`src/rtl/sd_otf_converter.sv`:
```
// sd_otf_converter
//
// Receiving end of the online adder-tree datapath. Consumes an MSD-first
// radix-2 signed-digit stream encoded as a (p, n) rail pair. It converts
// the stream on the fly into an (N+1)-bit two's-complement word, using the
// Q/QM scheme, so no final carry-propagate add is needed.
//
// The first DELAY valid digits after start are the upstream tree's online
// delay and are discarded. Input stalls are tolerated: only cycles with
// in_valid=1 advance the conversion. The result is held under a
// valid/ready handshake.
//
// Ports:
//   clk           rising-edge clock
//   rst           asynchronous active-low reset
//   start         one-cycle pulse, begins a conversion (honoured only in idle)
//   in_valid      z_p/z_n carry a digit this cycle
//   z_p, z_n      positive / negative rail of the signed digit
//   out_ready     downstream accepts the result
//   busy          high from start acceptance until the result is accepted
//   result        N+1 bit two's-complement value of sum d_j*2^(N-j)
//   result_valid  result is stable and valid
//   err           sticky: an illegal (1,1) digit was seen in this conversion

module sd_otf_converter #(
  parameter int unsigned N     = 16,
  parameter int unsigned DELAY = 2,
  localparam int unsigned CW   = $clog2(N + DELAY + 1)
) (
  input  logic         clk,
  input  logic         rst,
  input  logic         start,
  input  logic         in_valid,
  input  logic         z_p,
  input  logic         z_n,
  input  logic         out_ready,
  output logic         busy,
  output logic [N:0]   result,
  output logic         result_valid,
  output logic         err
);

  typedef enum logic [1:0] {
    StIdle,
    StSkip,
    StConv,
    StDone
  } state_e;

  state_e        state_q;
  logic [N:0]    q_q;
  logic [N:0]    qm_q;
  logic [CW-1:0] count_q;
  logic [N:0]    result_q;
  logic          result_valid_q;
  logic          busy_q;
  logic          err_q;

  // Digit decode. (1,1) is illegal: it is treated as zero and flags err.
  logic dig_pos;
  logic dig_neg;
  logic dig_bad;

  always_comb begin
    dig_pos = z_p & ~z_n;
    dig_neg = z_n & ~z_p;
    dig_bad = z_p & z_n;
  end

  // On-the-fly conversion step. Q holds the exact prefix value. QM holds
  // Q minus one ulp. Selecting the right source avoids any borrow
  // propagation when a -1 digit arrives.
  logic [N:0] q_nxt;
  logic [N:0] qm_nxt;

  always_comb begin
    q_nxt  = {q_q[N-1:0], 1'b0};
    qm_nxt = {qm_q[N-1:0], 1'b1};
    if (dig_pos) begin
      q_nxt  = {q_q[N-1:0], 1'b1};
      qm_nxt = {q_q[N-1:0], 1'b0};
    end else if (dig_neg) begin
      q_nxt  = {qm_q[N-1:0], 1'b1};
      qm_nxt = {qm_q[N-1:0], 1'b0};
    end
  end

  logic [CW-1:0] count_inc;

  always_comb begin
    count_inc = count_q + CW'(1);
  end

  always_ff @(posedge clk or negedge rst) begin
    if (!rst) begin
      state_q        <= StIdle;
      q_q            <= '0;
      qm_q           <= '1;
      count_q        <= '0;
      result_q       <= '0;
      result_valid_q <= 1'b0;
      busy_q         <= 1'b0;
      err_q          <= 1'b0;
    end else begin
      unique case (state_q)
        StIdle: begin
          // The digit present alongside start is deliberately ignored.
          if (start) begin
            busy_q  <= 1'b1;
            err_q   <= 1'b0;
            q_q     <= '0;
            qm_q    <= '1;
            count_q <= '0;
            state_q <= (DELAY == 0) ? StConv : StSkip;
          end
        end

        StSkip: begin
          if (in_valid) begin
            err_q <= err_q | dig_bad;
            if (count_inc == CW'(DELAY)) begin
              count_q <= '0;
              state_q <= StConv;
            end else begin
              count_q <= count_inc;
            end
          end
        end

        StConv: begin
          if (in_valid) begin
            q_q     <= q_nxt;
            qm_q    <= qm_nxt;
            count_q <= count_inc;
            err_q   <= err_q | dig_bad;
            // Capture the final value directly so result appears one clock
            // after the last digit is sampled.
            if (count_inc == CW'(N)) begin
              result_q       <= q_nxt;
              result_valid_q <= 1'b1;
              state_q        <= StDone;
            end
          end
        end

        StDone: begin
          if (out_ready) begin
            result_valid_q <= 1'b0;
            busy_q         <= 1'b0;
            state_q        <= StIdle;
          end
        end

        default: begin
          state_q <= StIdle;
        end
      endcase
    end
  end

  assign busy         = busy_q;
  assign result       = result_q;
  assign result_valid = result_valid_q;
  assign err          = err_q;

endmodule

```
`config.mk`:
```
export PLATFORM = ihp-sg13g2
export DESIGN_NAME = sd_otf_converter
export DESIGN_NICKNAME = d
export VERILOG_FILES = /design/src/rtl/sd_otf_converter.sv
export SDC_FILE = /design/constraint.sdc
export NUM_CORES = 1
export LEC_CHECK = 0
export BUFFER_PORTS_ARGS = -buffer_cell sg13g2_buf_4
export CORE_MARGIN = 20
export CORE_UTILIZATION = 63
export CTS_CLUSTER_SIZE = 6
export DETAILED_ROUTE_END_ITERATION = 8
export GPL_ROUTABILITY_DRIVEN = 0
export GPL_TIMING_DRIVEN = 1
export PLACE_DENSITY = 0.83
export SLEW_MARGIN = 20
export SYNTH_ARGS = -nofsm -noshare
export SYNTH_HDL_FRONTEND = slang
export SYNTH_SLANG_ARGS = --single-unit
```
`constraint.sdc`:
```
create_clock -name clk -period 1.7 [get_ports clk]
set_input_delay 0.34 -clock clk [delete_from_list [all_inputs] [get_ports clk]]
set_output_delay 0.34 -clock clk [all_outputs]
set_load 0.005 [all_outputs]
```
* Word level (Yosys, flattened, before mapping)
Index checks and enable logic that the tools add are counted.
** Storage, ports and cells
- Output and inout port bits :: 20
- Word-level logic and storage cells :: 72
- Bits of input ports :: 7
- Register bits :: 59
** Operators by class
- Add/sub/neg operators :: 1
- Eq/ne operators :: 12
- Bitwise gates (word level) :: 6
- Multiplexer cells :: 31
- Reductions and logical operators :: 14
** Operators by type and width (number)
- $mux 16 :: 5
- $pmux 16 s2 :: 2
- $mux 17 :: 2
- $mux 5 :: 4
- $pmux 5 s3 :: 1
- $mux 2 :: 6
- $ne 2x2->1 const B :: 6
- $reduce_and 3->1 :: 4
- $pmux 2 s4 :: 1
- $reduce_and 4->1 :: 2
- $reduce_bool 2->1 :: 4
- $mux 1 :: 7
- $pmux 1 s2 :: 3
- $reduce_and 6->1 :: 1
- $add 5x1->5 const B :: 1
- $eq 5x2->1 const B :: 1
- $eq 5x5->1 const B :: 1
- $eq 2x2->1 const B :: 2
- $and 1x1->1 :: 3
- $reduce_bool 3->1 :: 1
- $eq 2x1->1 const B :: 1
- $logic_not 2->1 :: 1
- $ne 2x1->1 const B :: 1
- $not 1->1 :: 2
- 2 further kinds :: 2

* Longest topological paths before layout
Gate-level depths: netlist of run 1.
- Word-level depth :: 6
- Mapped depth :: 7
- Gate-level depth less buffers :: 4

* Worst setup path after synthesis of run 1
Ideal clock, no wire load.
- Path type :: input port to flip-flop
- From :: input port in_valid
- To :: register result_q[7] (netlist: result[7])
- Path slack :: 0.478 ns
- Arrival :: 1.101 ns
- Stages :: 6
- Setup time :: 0.121 ns
- Buffers on the path :: 2
- Path through :: nand3b_1 -> buf_4 -> nor4_2 -> buf_8 -> nor2_2 -> a21oi_2
** Between the ends
- Longest elaborated chain between the ends :: 1
** RTL lines
- start: declaration :: line 33 : input logic in_valid,
- $reduce_and 3->1 (no source line)
- end signal: assignment :: line 139 : result_q <= q_nxt;
- end: declaration :: line 54 : logic [N:0] result_q;
Every way passes these cells.
A chain may end at the register's enable or synchronous reset.

* Worst setup path in the final report of run 1
- From :: register state_q[0]
- To :: register q_q[15]
** Between the ends
- Longest elaborated chain between the ends :: 3
** RTL lines
- start: declaration :: line 50 : state_e state_q;
- start signal: assignment :: line 96 : state_q <= StIdle;
- start signal: assignment :: line 114 : state_q <= (DELAY == 0) ? StConv : StSkip;
- start signal: assignment :: line 123 : state_q <= StConv;
- $eq 2x2->1 / $logic_not 2->1 (equally long branches) :: line 105 : unique case (state_q)
- $ne 2x2->1 (no source line) / $reduce_bool 2->1 (equally long branches)
- $reduce_and 3->1 (no source line)
- end signal: assignment :: line 132 : q_q <= q_nxt;
- end: declaration :: line 51 : logic [N:0] q_q;
Several ways; a longest one is shown, not always the timed one.

==> key figures, run 1 <==
Run status
  – Status: finished, violations left
  – Failing checks: fanout limit

Clock tree
  – Post-CTS Repair Setup Buffers: 0
  – CTS tree: built
  – H-tree levels: 4
  – Clock sinks: 59
  – Maximum clock insertion buffer count: 2
  – Hold_buf cts: 0
  – Cts bufs inserted: 17
  – Clk slew on worst S/H paths: 30 ps
  – Skew-Pair Late Insertion Delay: 340 ps
  – Post-CTS Resized: 0
  – Clk root buf: buf_4

Timing
  – Fmax: 0.785 GHz
  – Slew margin rel.: 0.904
  – RSZ-0062 raised after global routing: false
  – Fin. max-slew vios: 0
  – Setup TNS: 0 ps
  – Final setup skew: 4.77 ps
  – Final worst-path cycle share: 0.750
  – Final Hold Fails: 0
  – Final critical-path required period: 1270 ps
  – Slew @ Worst Pin: 242 ps
  – Final Setup Violations: 0
  – Pins over their fanout limit: 1

Die
  – Tap cells: 0
  – # rows: 23
  – Die area: 17000 sq um
  – Die Y-Extent: 131 um
  – Ports: 27
  – Chip width: 131 um
  – Core box area: 7850 sq um
  – Initial Util: 0.659

Synthesis
  – Synth cell types: 25
  – Top cells by count, synth: 59 x dfrbpq_1, 54 x o21ai_1, 52 x nand2_1, 28 x nor2_1, 24 x a21oi_1
  – Post-synth design cell area: 5170 sq um
  – Primary FF master, synth: dfrbpq_1
  – Leading area contributor after synthesis: dfrbpq_1
  – Yosys warnings: 1
  – Syn Area/Cell: 17.1 sq um
  – Synth Instances: 302
  – Synth area leaders: dfrbpq_1 56%, o21ai_1 9.5%, nand2_1 7.3%, a21oi_1 4.2%, nor2_1 3.9%
  – Syn Nets: 309
  – Sequential fraction of the synthesis area: 0.559
  – Count leader, synth: dfrbpq_1
  – #FFs+latches synth: 59
  – Share of the synthesized area in the top cell type: 0.559

Global route
  – GRT Resource Usage Total: 0.0723
  – First-pass GRT wire length: 13.8 mm
  – Vias in the first global route: 2279
  – Global route overflow: 0
  – Pin count of the biggest net entering global routing: 17
  – Initial antenna violation count: 0

Routing
  – Metal4 wire length: 248 um
  – DRT antenna net count: 0
  – Drt wl/cell: 22.7 um
  – Via density: 6.20
  – DRT Pass-1 Iters: 4
  – Metal2 WL: 4.80 mm
  – Starting DRC count in detailed routing: 193
  – Metal3 wire length: 3.39 mm
  – Via count: 2300
  – Routed wire length: 8.44 mm
  – DRC: 0

Critical path
  – Req. time, crit path: 1910 ps
  – Worst Path Arrival: 1480 ps
  – CP Launch Type: register
  – CP Max Fanout: 7
  – Setup crit end kind: register
  – CP Class: reg2reg

Placement
  – Placed cell areas: 5650 sq um
  – Dpl cells: 349
  – DP Wirelength: 6.30 mm
  – PortBufs: 26

Cells and area
  – Area grow syn2layout: 17.5%
  – Post-route insts no fill: 371
  – Filler cells: 330
  – Sequential cell area: 2890 sq um
  – Post-route cell area: 6070 sq um
  – Antenna cell count: 0
  – Footprint of the multi-input gates: 2030 sq um
  – Layout net count: 375
  – Share of cells above drive strength 1: 0.194

Power and ir drop
  – Leakage: 154 nW
  – VDD IR max: 0.00748 V
  – Cell Pwr Density: 635 nW/um^2

Run
  – Max-capacitance violation count: 0

Worst hold path
  – Worst hold path type: in2async
-- final timing paths --
path | slack [ps] | endpoint | start | cells past startpoint
min in group clk | 210 | err | z_p | 3
worst min-delay path | 200 | busy | rst | 1
worst min register to register | 290 | qm_q[15] | qm_q[15] | 2
worst max-delay path | 430 | q_q[15] | state_q[0] | 6
max in group asynchronous | 990 | result[6] | rst | 3
worst max register to register | 430 | q_q[15] | state_q[0] | 6
-- per-layer routing --
layer	share of wire	up-vias	GRT usage
Metal4	0.029	0	0
Metal1	-	1206	-
Metal5	0	-	0
Metal3	0.40	52	0.101
Metal2	0.57	1042	0.201
-- power breakdown --
| group | switching [W] | total [W] | internal, W |
|---|---|---|---|
| Combinational | 0.000298 | 0.000526 | 0.000228 |
| Sequential | 0.000100 | 0.00222 | 0.00212 |
| Clock | 0.000392 | 0.00111 | 0.000717 |
-- sequential cells by signal (all words and copies together) (netlist names) --
name,cells
result_valid,1
result,17
q_q,16
state_q,2
qm_q,16
err,1
count_q,5
busy,1
-- through the flow --
stage	setup slack, ps	power, W	util	hold slack (ps)
3_3_place_gp	323	0.00273	0.720	274
3_5_place_dp	271	0.00275	0.720	282
5_1_grt	326	0.00399	0.774	178
6_report	426	0.00385	0.774	196
4_1_cts	430	0.00386	0.774	193
2_1_floorplan	478	0.00259	-	263
-- logic make-up (layout without fill, tap and decap cells) --
| kind of cell | count (synthesis) | count (layout) | share of synthesized area |
|---|---|---|---|
| compound gates | 95 | 95 | 0.184 |
| simple gates | 113 | 113 | 0.181 |
| flops | 59 | 59 | 0.559 |
| buf+inv | 26 | 95 | 0.0471 |
| xor+xnor | 4 | 4 | 0.0112 |
| mux | 5 | 5 | 0.0176 |
-- placed cells by master, fill, tap and decap left out, types with 2 or more instances in the layout --
master    Yosys  routed
and2_1        4       4
nor4_1        2       2
nand3_1       2       2
buf_4         1      27
inv_1         5      10
xor2_1        4       4
nor2_1       28      28
nor2_2       13      13
nand2_1      52      52
o21ai_1      54      54
mux2_1        5       5
buf_1        13      40
nand2b_1      3       3
dfrbpq_1     59      59
a21oi_1      24      24
buf_8         3      17
a21o_1        3       3
nand4_1       2       2
nor2b_1       3       3
nand3b_1      2       2
a21oi_2      13      13
-- critical path: stages (launching register included) --
cell	delay (ps)
dfrbpq_1	250
nand3b_1	130
buf_1	170
buf_1	160
buf_1	160
buf_1	190
o21ai_1	100
-- final cells by class --
class / count / share of cell area
clock buffer: 17 / 0.0646
clock inverter: 5 / 0.00448
inverter: 5 / 0.00448
multi-input combinational: 217 / 0.335
sequential: 59 / 0.476
timing repair buffer: 68 / 0.115
Note: power is estimated with default switching activity, not from simulation.
==> inputs of run 2 (changes only) <==
- CORE_UTILIZATION: 63 -> 53
- PLACE_DENSITY: 0.83 -> 0.74
- clock period: 1.7 -> 1.1 ns (I/O delays scaled with it)
==> run 2 against run 1 <==
The flow still finishes with violations (fanout limit). Die area is 13% higher. Sequential power is 55% higher. Cell count is 0.27% higher. Setup slack worse by 340 ps. Utilization is 11 points lower. First-iteration DRC count is 33% lower. Clock-buffer cell count stayed put. Critical endpoint is now result[3]. Largest power group unchanged. Highest routed layer unchanged.
==> key figures, run 2 (synthesized netlist as in run 1, its figures left out) <==
Cells and area
  – Largest register FFs: 17 (unchanged)
  – Commonest non-fill, non-tap cell in the layout: dfrbpq_1
  – Footprint of the multi-input gates: 2040 sq um (+0.18%)
  – Most frequent cells in the layout: 58 x dfrbpq_1, 54 x o21ai_1, 51 x nand2_1
  – Share of cells above drive strength 1: 0.245 (+0.0506)
  – Area grow syn2layout: 19.7%
  – Sequential cell area: 2890 sq um (about the same)
  – Antenna cell count: 0 (unchanged)
  – Layout net count: 376 (+0.27%)
  – Filler cells: 459 (+39%)

Routing
  – Top routing layer used: Metal4
  – Metal2 WL: 4.61 mm (-4.0%)
  – Metal4 wire length: 211 um (-15%)
  – Via count: 2297 (-0.13%)
  – DRC: 0 (unchanged)
  – DRT Pass-1 Iters: 4 (unchanged)
  – Routed wire length: 8.41 mm (-0.31%)
  – Starting DRC count in detailed routing: 130 (-33%)
  – Drt wl/cell: 22.6 um (-0.58%)
  – DRT antenna net count: 0 (unchanged)
  – Via density: 6.17 (-0.40%)
  – Metal3 wire length: 3.59 mm (+6.1%)

Critical path
  – Slowest stage cell, crit path: dfrbpq_1
  – Worst path top cell family by delay: simple AND/OR/NAND/NOR gates
  – Worst Path Arrival: 1220 ps (-260 ps)
  – R2r worst-path depth: 6 (unchanged)
  – Crit-path cells: nand3b_1 > nor4_2 > buf_8 > buf_2 > nor2_1 > a21oi_1
  – Req. time, crit path: 1300 ps (-610 ps)
  – CP Launch Type: register
  – WP buf/inv: 2 (-2)
  – Critical path depth: 6 (unchanged)
  – CP Max Fanout: 8 (+1)
  – Setup crit end kind: register
  – CP Class: reg2reg
  – CP max stage delay: 260 ps (about the same)

Power and ir drop
  – VDD IR max: 0.00878 V (+17%)
  – Total power: 0.00603 W (+57%)
  – Cell Pwr Density: 975 nW/um^2 (+54%)
  – Leakage: 238 nW (+55%)

Global route
  – Pin count of the biggest net entering global routing: 17 (unchanged)
  – First-pass GRT wire length: 13.8 mm (about the same)
  – GRT Resource Usage Total: 0.0640 (-0.00832)
  – Global route overflow: 0 (unchanged)
  – Vias in the first global route: 2299 (+0.88%)
  – Initial antenna violation count: 0 (unchanged)

Timing
  – Setup WS post-layout: 83.6 ps (-342 ps)
  – Final setup skew: 7.91 ps (+3.14 ps)
  – Pins over their fanout limit: 1 (unchanged)
  – Slew margin rel.: 0.901 (-0.00241)
  – RSZ-0062 raised after global routing: false
  – Final Setup Violations: 0 (unchanged)
  – Fin. max-slew vios: 0 (unchanged)
  – Slew @ Worst Pin: 248 ps (+6.04 ps)
  – Final worst-path cycle share: 0.924 (+0.174)
  – Fmax: 0.984 GHz (+25%)
  – Setup TNS: 0 ps (unchanged)
  – Final critical-path required period: 1020 ps (-258 ps)
  – Final Hold Fails: 0 (unchanged)

Clock tree
  – Cts bufs inserted: 17 (unchanged)
  – Clk slew on worst S/H paths: 30 ps (about the same)
  – Post-CTS Repair Setup Buffers: 0 (unchanged)
  – CTS tree: built
  – H-tree levels: 4 (unchanged)
  – Skew-Pair Late Insertion Delay: 330 ps (about the same)
  – Maximum clock insertion buffer count: 2 (unchanged)
  – Clk root buf: buf_4
  – Clock sinks: 59 (unchanged)

Die
  – Chip width: 139 um (+6.3%)
  – Ports: 27 (unchanged)
  – # rows: 25 (+8.7%)
  – Initial Util: 0.556 (-0.103)
  – Die area: 19200 sq um (+13%)
  – Core box area: 9300 sq um (+19%)
  – Tap cells: 0 (unchanged)
  – Die Y-Extent: 139 um (+6.3%)

Run
  – Max-capacitance violation count: 0 (unchanged)

Worst hold path
  – Hold depth: 3
  – Worst hold path type: in2reg

Placement
  – PortBufs: 26 (unchanged)
  – DP Wirelength: 6.27 mm (-0.59%)
  – Setup WS pre-CTS: 38.4 ps (-233 ps)

Run status
  – Failing checks: fanout limit
  – Status: finished, violations left
run 2: final cells by class:
type                    instances  share of cell area
repair buffers                 69               0.131
flip-flops and latches         59               0.467
clock buffers                  17              0.0633
inverters                       5             0.00440
clock inverters                 5             0.00440
multi-input cells             217               0.329
run 2: layer usage:
metal	track usage	vias to the layer above
Metal3	0.0960	33
Metal1	-	1207
Metal5	0	-
Metal4	0	0
Metal2	0.169	1057
run 2: final timing paths:
path	startpoint	endpoint	slack [ps]
worst max-delay path	state_q[1]	result[3]	80
max in group asynchronous	rst	q_q[7]	680
min in group asynchronous	rst	q_q[13]	160
worst min register to register	q_q[15]	q_q[15]	290
worst max register to register	state_q[1]	result[3]	80
worst min-delay path	z_p	err	80
run 2: stage by stage:
| step | instances | util | area, sq um | hold WS, ps |
|---|---|---|---|---|
| after floorplan | 302 | - | 5170 | 263 |
| after global placement | 350 | 0.620 | 5760 | 279 |
| after detailed placement | 350 | 0.620 | 5760 | 284 |
| after CTS | 372 | 0.665 | 6180 | 81.5 |
| after global routing | 372 | 0.665 | 6190 | 46.2 |
| final | 372 | 0.665 | 6190 | 84.9 |
run 2: report_power, final:
| part | switching (W) | internal, W |
|---|---|---|
| sequential | 0.000167 | 0.00328 |
| clock | 0.000622 | 0.00111 |
| combinational | 0.000481 | 0.000381 |
| total | 0.00127 | 0.00476 |
run 2: tightest hold or removal path: stages:
cell and delay (ps):
buf_4 60, nand3_1 40, a21oi_1 60
run 2: timing repair:
item,4_1_cts,5_1_grt
endpoints found under the hold margin,0,0
hold buffers,0,0
endpoints found under the setup margin,0,6
gates resized for setup,0,3
==> inputs of run 3 (changes only) <==
- CORE_UTILIZATION: 53 -> 54
- CTS_BUF_LIST: unset -> sg13g2_buf_8
- PLACE_DENSITY: 0.74 -> 0.75
==> run 3 against run 2 <==
Critical path type unchanged. Final area rose by 0.59%. Combinational power grew 1%. Clock skew shrank 4.2 ps. Critical endpoint is now q_q[5]. Largest cell class unchanged. The flow still finishes with violations (fanout limit).
==> key figures, run 3 (synthesized netlist as in run 1, its figures left out) <==
Run status
  – Status: finished, violations left
  – Failing checks: fanout limit

Cells and area
  – Commonest non-fill, non-tap cell in the layout: dfrbpq_1
  – Filler cells: 428 (-6.8%)
  – Sequential cell area: 2890 sq um (about the same)
  – Share of cells above drive strength 1: 0.238 (-0.00666)
  – Antenna cell count: 0 (unchanged)
  – Footprint of the multi-input gates: 2030 sq um (-0.18%)
  – Layout net count: 378 (+0.53%)
  – Post-layout util: 0.676 (+0.0105)
  – Largest register FFs: 17 (unchanged)
  – Most frequent cells in the layout: 59 x dfrbpq_1, 54 x o21ai_1, 52 x nand2_1
  – Post-route insts no fill: 374 (+0.54%)
  – Area grow syn2layout: 20.4%

Critical path
  – Critical path depth: 5 (-1)
  – CP Max Fanout: 5 (-3)
  – R2r worst-path depth: 5 (-1)
  – Worst path top cell family by delay: buffers and inverters
  – CP Class: reg2reg
  – Crit path top cell by count: buf_1
  – Critical R2R Launch: state_q[0]
  – CP max stage delay: 210 ps (-50 ps)
  – Worst Path Arrival: 1110 ps (-110 ps)
  – Setup crit end kind: register
  – R2R setup slack: 80 ps (about the same)
  – CP Launch Type: register
  – Slowest stage cell, crit path: dfrbpq_1
  – Req. time, crit path: 1190 ps (-110 ps)
  – Reg2reg end: q_q[5]
  – WP buf/inv: 3 (+1)
  – Crit-path cells: nand3b_1 > buf_1 > buf_1 > buf_1 > o21ai_1

Clock tree
  – Maximum clock insertion buffer count: 2 (unchanged)
  – H-tree levels: 4 (unchanged)
  – Skew-Pair Late Insertion Delay: 220 ps (-110 ps)
  – Clock sinks: 59 (unchanged)
  – Post-CTS Resized: 0 (unchanged)
  – Cts bufs inserted: 17 (unchanged)
  – Post-CTS Repair Setup Buffers: 0 (unchanged)
  – CTS tree: built
  – Clk root buf: buf_8
  – Hold_buf cts: 0 (unchanged)
  – Clk slew on worst S/H paths: 30 ps (about the same)

Worst hold path
  – Worst hold path type: in2reg
  – HP Start: z_p
  – Hold depth: 3 (unchanged)
  – Worst Hold Path EP: err

Die
  – Chip width: 138 um (-0.66%)
  – Ports: 27 (unchanged)
  – Die area: 19000 sq um (-1.3%)
  – Core box area: 9210 sq um (-0.98%)
  – Tap cells: 0 (unchanged)
  – # rows: 25 (unchanged)
  – Die Y-Extent: 138 um (-0.66%)
  – Initial Util: 0.561 (+0.00547)

Power and ir drop
  – Seq pwr share: 0.566 (-0.005)
  – VDD IR max: 0.0113 V (+28%)
  – Sw Share: 0.204 (-0.00617)
  – Cell Pwr Density: 972 nW/um^2 (-0.38%)
  – Clock power share: 0.289 (+0.002)
  – Combinational power share: 0.144 (about the same)
  – P_int: 0.00481 W (+0.99%)
  – Leakage: 234 nW (-1.6%)
  – Switching Power: 0.00124 W (-2.7%)

Timing
  – RSZ-0062 raised after global routing: false
  – Fin. max-slew vios: 0 (unchanged)
  – Setup WS post-layout: 78.8 ps (-4.84 ps)
  – Final setup skew: 3.69 ps (-4.22 ps)
  – Final critical-path required period: 1020 ps (+4.84 ps)
  – Final worst-path cycle share: 0.928 (+0.00440)
  – Slew @ Worst Pin: 245 ps (-3.43 ps)
  – Setup TNS: 0 ps (unchanged)
  – Final Hold Fails: 0 (unchanged)
  – Final Setup Violations: 0 (unchanged)
  – Fmax: 0.979 GHz (-0.47%)
  – Pins over their fanout limit: 1 (unchanged)
  – Slew margin rel.: 0.902 (+0.00137)

Global route
  – Vias in the first global route: 2314 (+0.65%)
  – GRT Resource Usage Total: 0.0637 (-0.000317)
  – Global route overflow: 0 (unchanged)
  – Pin count of the biggest net entering global routing: 17 (unchanged)
  – Metal4 GRT Util: 0 (unchanged)
  – GRT Max-Usage Layer: Metal2
  – First-pass GRT wire length: 13.4 mm (-2.8%)
  – GR Layer Usage Metal2: 0.160 (-0.00944)
  – Initial antenna violation count: 0 (unchanged)
  – Metal3 Use GR: 0.102 (+0.00581)

Routing
  – Drt wl/cell: 22.5 um (-0.44%)
  – DRT Pass-1 Iters: 4 (unchanged)
  – Starting DRC count in detailed routing: 178 (+37%)
  – Via count: 2266 (-1.3%)
  – DRT antenna net count: 0 (unchanged)
  – Via density: 6.06 (-1.9%)
  – Routed wire length: 8.42 mm (about the same)
  – DRC: 0 (unchanged)

Run
  – Max-capacitance violation count: 0 (unchanged)

Placement
  – PortBufs: 26 (unchanged)
  – Dpl cells: 352 (+0.57%)
  – DP Wirelength: 6.41 mm (+2.3%)
  – Setup WS pre-CTS: 26.8 ps (-11.5 ps)
==> run 3: power by group through the flow <==
| stage | Clock [W] | Sequential [W] | Combinational [W] |
|---|---|---|---|
| 3_5_place_dp | 0 | 0.00345 | 0.000863 |
| 2_1_floorplan | 0 | 0.00340 | 0.000600 |
| 3_3_place_gp | 0 | 0.00344 | 0.000845 |
| 6_report | 0.00175 | 0.00343 | 0.000872 |
| 4_1_cts | 0.00178 | 0.00342 | 0.000869 |
| 5_1_grt | 0.00188 | 0.00344 | 0.000958 |
==> run 3: worst max-delay path by stage <==
stage               startpoint    endpoint  slack (ps)
finish              state_q[0]      q_q[5]          80
global route        count_q[1]  result[14]          30
CTS                 state_q[0]      q_q[5]          80
detailed placement    in_valid      q_q[5]          30
global placement           z_p   result[9]          60
floorplan           count_q[0]   result[7]          20
==> run 3: area by class of cell <==
cell class	instances	share of cell area
clock buffer	17	0.0644
sequential	59	0.464
multi-input combinational	217	0.327
inverter	5	0.00437
clock inverter	5	0.00437
timing repair buffer	71	0.136
==> run 3: routing by layer <==
metal | routed length, um | share of wire | vias to the layer above
Metal5 | 0 | 0 | -
Metal4 | 388 | 0.046 | 0
Metal3 | 3560 | 0.42 | 61
Metal2 | 4470 | 0.53 | 1001
Metal1 | - | - | 1204
==> run 3: tightest hold or removal path, cell delays in order <==
cell     delay (ps)
buf_4            60
nand3_1          40
a21oi_1          50
==> run 3: per-stage QoR <==
| step | hold WS [ps] | power, W | cell area (sq um) |
|---|---|---|---|
| finish | 184 | 0.00605 | 6220 |
| global route | 181 | 0.00628 | 6220 |
| CTS | 176 | 0.00608 | 6220 |
| detailed placement | 278 | 0.00431 | 5800 |
| global placement | 277 | 0.00429 | 5800 |
| floorplan | 263 | 0.00400 | 5170 |
